[config.mk]
export PLATFORM = ihp-sg13g2
export DESIGN_NAME = shift_pipe_var
export DESIGN_NICKNAME = d
export VERILOG_FILES = /design/src/rtl/shift_pipe_var.sv
export SDC_FILE = /design/constraint.sdc
export NUM_CORES = 1
export LEC_CHECK = 0
export ABC_AREA = 1
export BUFFER_PORTS_ARGS = -buffer_cell sg13g2_buf_2
export CAP_MARGIN = 30
export CORE_UTILIZATION = 55
export CTS_BUF_LIST = sg13g2_buf_4
export DETAILED_ROUTE_END_ITERATION = 6
export MAX_ROUTING_LAYER = Metal4
export PLACE_DENSITY = 0.75
export SYNTH_ARGS = -nofsm -noshare
export SYNTH_HDL_FRONTEND = slang
export SYNTH_SLANG_ARGS = --single-unit
export TNS_END_PERCENT = 50
[constraint.sdc]
create_clock -name clk_i -period 2.8 [get_ports clk_i]
set_input_delay 0.28 -clock clk_i [delete_from_list [all_inputs] [get_ports clk_i]]
set_output_delay 0.28 -clock clk_i [all_outputs]
set_load 0.005 [all_outputs]
[src/rtl/shift_pipe_var.sv]
// Pipelined barrel shifter with per-token shift amount and mode, STAGES register stages.
// Optional SHL overflow flag output when SHIFT_PIPE_OVF_EN is defined.
module shift_pipe_var #(
    parameter int N       = 16,
    parameter int SW      = $clog2(N),
    parameter int STAGES  = 2,
    parameter int USE_IMM = 0,
    parameter int I       = 1
) (
    input  logic          clk_i,
    input  logic          rst_n_i,
    input  logic          en_i,
    input  logic          r_in_i,
    input  logic [2:0]    mode_i,
    input  logic [SW-1:0] s_in_i,
    input  logic [N-1:0]  d_in_i,
    output logic          r_out_o,
    output logic [N-1:0]  d_out_o
`ifdef SHIFT_PIPE_OVF_EN
    ,
    output logic          ovf_o
`endif
);

    localparam int            LPS     = (SW + STAGES - 1) / STAGES;
    localparam logic [SW-1:0] IMM_AMT = SW'(I);

    localparam logic [2:0] MODE_SHL = 3'd0;
    localparam logic [2:0] MODE_SHR = 3'd1;
    localparam logic [2:0] MODE_SRA = 3'd2;
    localparam logic [2:0] MODE_ROL = 3'd3;
    localparam logic [2:0] MODE_ROR = 3'd4;

    function automatic logic [N-1:0] shift_level(input logic [N-1:0] x,
                                                 input logic [2:0]   m,
                                                 input int           sh);
        logic [N-1:0] r;
        case (m)
            MODE_SHL: r = x << sh;
            MODE_SHR: r = x >> sh;
            MODE_SRA: r = (x >> sh) | (x[N-1] ? ~({N{1'b1}} >> sh) : '0);
            MODE_ROL: r = (x << sh) | (x >> (N - sh));
            MODE_ROR: r = (x >> sh) | (x << (N - sh));
            default:  r = x;
        endcase
        return r;
    endfunction

    logic          v_q    [STAGES];
    logic [N-1:0]  dat_q  [STAGES];
    logic [2:0]    mode_q [STAGES];
    logic [SW-1:0] amt_q  [STAGES];

    logic          v_d    [STAGES];
    logic [N-1:0]  dat_d  [STAGES];
    logic [2:0]    mode_d [STAGES];
    logic [SW-1:0] amt_d  [STAGES];

`ifdef SHIFT_PIPE_OVF_EN
    logic          ovf_q  [STAGES];
    logic          ovf_d  [STAGES];
`endif

    // Stage g applies barrel levels g*LPS .. (g+1)*LPS-1 to the token entering it;
    // the last stage simply gets whatever levels remain below SW.
    always_comb begin
        for (int g = 0; g < STAGES; g++) begin
            if (g == 0) begin
                v_d[g]    = r_in_i;
                dat_d[g]  = d_in_i;
                mode_d[g] = mode_i;
                amt_d[g]  = (USE_IMM != 0) ? IMM_AMT : s_in_i;
`ifdef SHIFT_PIPE_OVF_EN
                ovf_d[g]  = 1'b0;
`endif
            end else begin
                v_d[g]    = v_q[g-1];
                dat_d[g]  = dat_q[g-1];
                mode_d[g] = mode_q[g-1];
                amt_d[g]  = amt_q[g-1];
`ifdef SHIFT_PIPE_OVF_EN
                ovf_d[g]  = ovf_q[g-1];
`endif
            end
            for (int k = 0; k < SW; k++) begin
                if ((k / LPS) == g && amt_d[g][k]) begin
`ifdef SHIFT_PIPE_OVF_EN
                    if (mode_d[g] == MODE_SHL && |(dat_d[g] >> (N - (1 << k))))
                        ovf_d[g] = 1'b1;
`endif
                    dat_d[g] = shift_level(dat_d[g], mode_d[g], 1 << k);
                end
            end
        end
    end

    // Payload registers load only behind a valid token, so the output data
    // holds the last real result across bubbles.
    always_ff @(posedge clk_i or negedge rst_n_i) begin
        if (!rst_n_i) begin
            for (int g = 0; g < STAGES; g++) begin
                v_q[g]    <= 1'b0;
                dat_q[g]  <= '0;
                mode_q[g] <= '0;
                amt_q[g]  <= '0;
`ifdef SHIFT_PIPE_OVF_EN
                ovf_q[g]  <= 1'b0;
`endif
            end
        end else if (en_i) begin
            for (int g = 0; g < STAGES; g++) begin
                v_q[g] <= v_d[g];
                if (v_d[g]) begin
                    dat_q[g]  <= dat_d[g];
                    mode_q[g] <= mode_d[g];
                    amt_q[g]  <= amt_d[g];
`ifdef SHIFT_PIPE_OVF_EN
                    ovf_q[g]  <= ovf_d[g];
`endif
                end
            end
        end
    end

    assign r_out_o = v_q[STAGES-1];
    assign d_out_o = dat_q[STAGES-1];
`ifdef SHIFT_PIPE_OVF_EN
    assign ovf_o   = ovf_q[STAGES-1];
`endif

endmodule

==> results_dict.tcl, run 1 <==
set metrics [dict create \
    outcome "complete, no violations" \
    drt-metal2-wl_um 7405 \
    finClkSkew_ps 4.283 \
    rsz0062_at_grt "no" \
    first_global_vias 4130 \
    core_um2 12150 \
    drive_gt1_share_pct 8.924 \
    diodes 0 \
    grt-ovfl-total 0 \
    synth_top_cell_by_area "dfrbpq_1" \
    endpoint_kind "flop" \
    tritoncts "done" \
    cts_buffers 9 \
    route.metal4.wl_um 780 \
    hold_class "in -> reg" \
    clock-sinks 39 \
    synthCells 653 \
    setup_viol 0 \
    wl_metal3_um 6496 \
    ctsResizeCount 0 \
    synthMuxAreaShare_pct 0 \
    maxSlewViolCount 0 \
    drt-total-wl_um 14680 \
    finalHoldViolCount 0 \
    drcViolationCount 0 \
    synth-xor-area-share_pct 0.2127 \
    area_growth_pct 5.823 \
    yosysWarnings 1 \
    synth.distinct_cells 22 \
    portBuffers 43 \
    relSlewSlack_pct 87.52 \
    htree_levels 3 \
    clk_pin_slew_ps 40 \
    p_leak_nw 328.2 \
    vias 4271 \
    netlist_area_um2 6824 \
    drt_iter0_drc 430 \
    antenna_found_initial 0 \
    start_util_pct 56.14 \
    synth_top_area_share_pct 28.00 \
    dr.pass1.iters 5 \
    ant_nets 0 \
    rows 29 \
    worst_pin_slew_ps 312.8 \
    ys_ff_latch 39 \
    synth_comb_area_leader "simple AND/OR/NAND/NOR gates" \
    cp_max_fo 8 \
    p_total_w 0.001751 \
    clk_latency_ps 230 \
    fmax_ghz 0.6313 \
    grt_max_degree 9 \
    layout.cells.most_common "nand2_1" \
    wl_per_cell_um 20.80 \
    fin_nets 734 \
    ys.flop_type "dfrbpq_1" \
    dp_hpwl_um 12000 \
    cp.required_ps 2910 \
    synth_compound_area_share_pct 11.17 \
    dieWidth_um 146.4 \
    yosysSeqAreaShare_pct 28.00 \
    synth-simple-area-share_pct 49.59 \
    io_pins 44 \
    cts_setup_buffers 0 \
    clock_path_buffers 2 \
    arrival_ps 1700 \
    drv_fanout 0 \
    globalplace.congestion 0.6189 \
    p_per_area_nw_per_um2 242.5 \
    dieArea_um2 21430 \
    stdcell_area_um2 7221 \
    syn_nets 680 \
    grt.total_usage_pct 13.29 \
    layout_common_cells "nand2_1, nand3_1, a21oi_1" \
    maxCapViolCount 0 \
    cp-start-kind "flop" \
    routed_via_density 6.050 \
    critical_path_class "reg -> reg" \
    synth.area.top_cells "dfrbpq_1, nand2_1, nand3_1, a21oi_1, nor2_1" \
    fin_crit_ps 1584 \
    grt_pass1_wl_um 24600 \
    taps 0 \
    tns_ps 0 \
    synth_area_per_cell_um2 10.45 \
    die_h_um 146.4 \
    hold_buffers 0 \
    placed_area_um2 7085 \
    root_buffer "buf_4" \
    ir_drop_v 0.003236 \
    period_share_pct 56.57 \
]
## worst max-delay path, cell delays in order, from the launching register on
cell      delay [ps]
dfrbpq_1         270
inv_1            180
nor2_2           130
buf_1            170
buf_1            200
nand2_1          100
nand2_1           50
nor2_1            50
o21ai_1           70
nand3_1          120
nand2_1           50
nand2_1           60
nand2_1           30
## through the flow
step	util (%)	hold slack (ps)	setup slack, ps	instances
after detailed placement	58.29	282.6	1049	696
after floorplan	-	269.3	1622	653
after CTS	59.41	217.8	1262	706
after global placement	58.29	279.6	1118	696
after global routing	59.41	206.5	1061	706
final	59.41	221.3	1216	706
## power breakdown
part | total [W] | switching [W] | internal [W]
clock network | 0.000245 | 0.000126 | 0.000119
logic | 0.000539 | 0.000335 | 0.000204
registers | 0.000967 | 0.0000628 | 0.000904
total | 0.00175 | 0.000524 | 0.00123
## layer usage
layer / track usage (%) / vias up / share of wire [%]
Metal5: - / - / 0
Metal4: 0.06478 / 0 / 5.3
Metal3: 14.58 / 173 / 44
Metal2: 24.79 / 1900 / 50
Metal1: - / 2198 / -
## kinds of logic (layout without fill, tap and decap cells)
| kind of cell | count (synthesis) | count (layout) |
|---|---|---|
| compound gates | 84 | 84 |
| xor+xnor | 1 | 1 |
| buf+inv | 96 | 149 |
| flops | 39 | 39 |
| simple gates | 433 | 433 |
## cell type report
class	instances	area, um^2
Clock inverter	1	5.443
Fill cell	745	4933
Multi-Input combinational cell	518	4160
Clock buffer	9	130.6
Timing Repair Buffer	94	760.2
Sequential cell	39	1911
Inverter	45	254.0
## registers in the layout (all words and copies together), names as in the netlist
signal and cells:
d_out_o 16, dat_q 16, mode_d 3, amt_d 2
r_out_o 1, v_d 1
## cell usage after synthesis (6+ instances only)
library cell	instances
buf_1	38
nor3_1	15
dfrbpq_1	39
nand3_1	80
nor2_1	58
a21oi_1	64
buf_4	6
inv_1	42
nand2_1	260
nor2b_1	6
o21ai_1	20
## worst paths after layout
kind | slack (ps) | start | depth (start not counted) | end
max | 1220 | mode_d[2] | 12 | d_out_o[1]
min | 220 | en_i | 2 | r_out_o
max reg2reg | 1220 | mode_d[2] | 12 | d_out_o[1]
min reg2reg | 290 | d_out_o[3] | 2 | d_out_o[3]
max in group asynchronous | 1810 | rst_n_i | 4 | mode_d[2]
min in group asynchronous | 280 | rst_n_i | 1 | r_out_o
Power figures use the tool's default switching activity.
==> inputs of run 2 (changes only) <==
clock period = 1.6 ns   (was 2.8 ns; I/O delays follow)
==> results_dict.tcl, run 2 (synthesis results as in run 1) <==
set metrics [dict create \
    outcome "complete, no violations" \
    cp_max_fo 7 \
    dieWidth_um 146.4 \
    dr.pass1.iters 6 \
    maxSlewViolCount 0 \
    endpoint_kind "flop" \
    dp_hpwl_um 11880 \
    wl_per_cell_um 20.21 \
    arrival_ps 1470 \
    cts_buffers 9 \
    r2r_start "mode_d[0]" \
    ant_nets 0 \
    grt-ovfl-total 0 \
    area_growth_pct 6.514 \
    layout.cells.most_common "nand2_1" \
    cts_setup_buffers 0 \
    drive_gt1_share_pct 9.129 \
    cpMostUsedCell "nand2_1" \
    hold_end "r_out_o" \
    vias 4231 \
    period_share_pct 84.83 \
    grt_pass1_wl_um 24250 \
    clock_path_buffers 2 \
    setup_viol 0 \
    tritoncts "done" \
    drt-total-wl_um 14390 \
    fmax_ghz 0.7368 \
    hp-start "en_i" \
    rsz0062_at_grt "no" \
    clk_pin_slew_ps 40 \
    r2r_end "d_out_o[0]" \
    grt.total_usage_pct 13.19 \
    cp-start-kind "flop" \
    htree_levels 3 \
    drcViolationCount 0 \
    antenna_found_initial 0 \
    cp_slowest_cell "dfrbpq_1" \
    grt_max_degree 9 \
    tns_ps 0 \
    min_delay_path_depth 2 \
    clock-sinks 39 \
    die_h_um 146.4 \
    cp.required_ps 1710 \
    relSlewSlack_pct 87.60 \
    maxCapViolCount 0 \
    first_global_vias 4186 \
    drv_fanout 0 \
    fin_nets 740 \
    critical_path_class "reg -> reg" \
    nFillCells 751 \
    drt_iter0_drc 371 \
    rows 29 \
    finClkSkew_ps 6.059 \
    worstRegToRegCells 12 \
    clk_latency_ps 230 \
    start_util_pct 56.14 \
    finalHoldViolCount 0 \
    stdcell_area_um2 7268 \
    portBuffers 43 \
    p_leak_nw 324.3 \
    worst_pin_slew_ps 310.9 \
    fin_crit_ps 1357 \
    hold_buffers 0 \
    r2r_slack_ps 240 \
    hold_class "in -> reg" \
    dieArea_um2 21430 \
    core_um2 12150 \
    root_buffer "buf_4" \
    layout_common_cells "nand2_1, nand3_1, a21oi_1" \
    routed_via_density 5.942 \
    diodes 0 \
    ctsResizeCount 0 \
    crit_path_max_incr_delay_ps 250 \
    io_pins 44 \
    p_per_area_nw_per_um2 422.0 \
    taps 0 \
    cp_cell_sequence "nor2_1 -> nand2_1 -> inv_2 -> nor2_2 -> inv_4 -> buf_1 -> nand2_1 -> nand2_1 -> nand2_1 -> a21oi_1 -> nand2_1 -> nand2_1" \
    ir_drop_v 0.008570 \
    placed_area_um2 7132 \
    globalplace.congestion 0.6244 \
]
==> run 2: changes by cell type in the layout (fill, tap and decap cells not counted), sizes merged <==
cell,delta
buf,+6
==> run 2: layout make-up <==
class	instances	area, um^2	share of cell area, %
multi-input combinational	518	4160	57.24
timing repair buffer	100	807.4	11.11
inverter	45	254.0	3.495
clock buffer	9	130.6	1.797
sequential	39	1911	26.29
clock inverter	1	5.443	0.07489
==> run 2: how the worst max path moves through the flow <==
stage	startpoint	endpoint	slack, ps	cells after the start
after floorplan	mode_d[1]	d_out_o[5]	540	11
after global placement	mode_i[0]	dat_q[21]	250	13
after detailed placement	mode_i[0]	dat_q[21]	210	13
after CTS	mode_d[0]	d_out_o[0]	250	12
after global routing	mode_d[0]	d_out_o[12]	90	12
final	mode_d[0]	d_out_o[0]	240	12
==> run 2: metal layers <==
layer | routed length, um | share of wire [%] | GRT usage [%] | vias up
Metal3 | 6532 | 45 | 14.98 | 178
Metal4 | 695 | 4.8 | 0.1512 | 0
Metal5 | 0 | 0 | - | -
Metal1 | - | - | - | 2222
Metal2 | 7158 | 50 | 23.88 | 1831
==> run 2: where the power goes <==
group          switching [W]  internal [W]
combinational       0.000588      0.000363
clock               0.000216      0.000208
sequential          0.000110       0.00158
total               0.000914       0.00215
==> run 2: worst max-delay path, delay by kind of cell (launching register included) <==
kind,cells,cell delay [ps]
and+or+nand+nor,8,640
buffers and inverters,3,270
DFF,1,250
AOI/OAI and AO/OA,1,80
==> run 2: per-stage QoR <==
stage               setup WS (ps)  util [%]  power, W  cells  hold slack (ps)
floorplan                   536.2         -  0.002364    653            240.9
global placement            248.8     58.68  0.002624    702            279.6
detailed placement          205.6     58.68  0.002645    702            282.2
CTS                         248.4     59.80  0.003078    712            93.65
global route                90.50     59.80  0.003273    712            79.30
finish                      242.7     59.80  0.003067    712            99.80
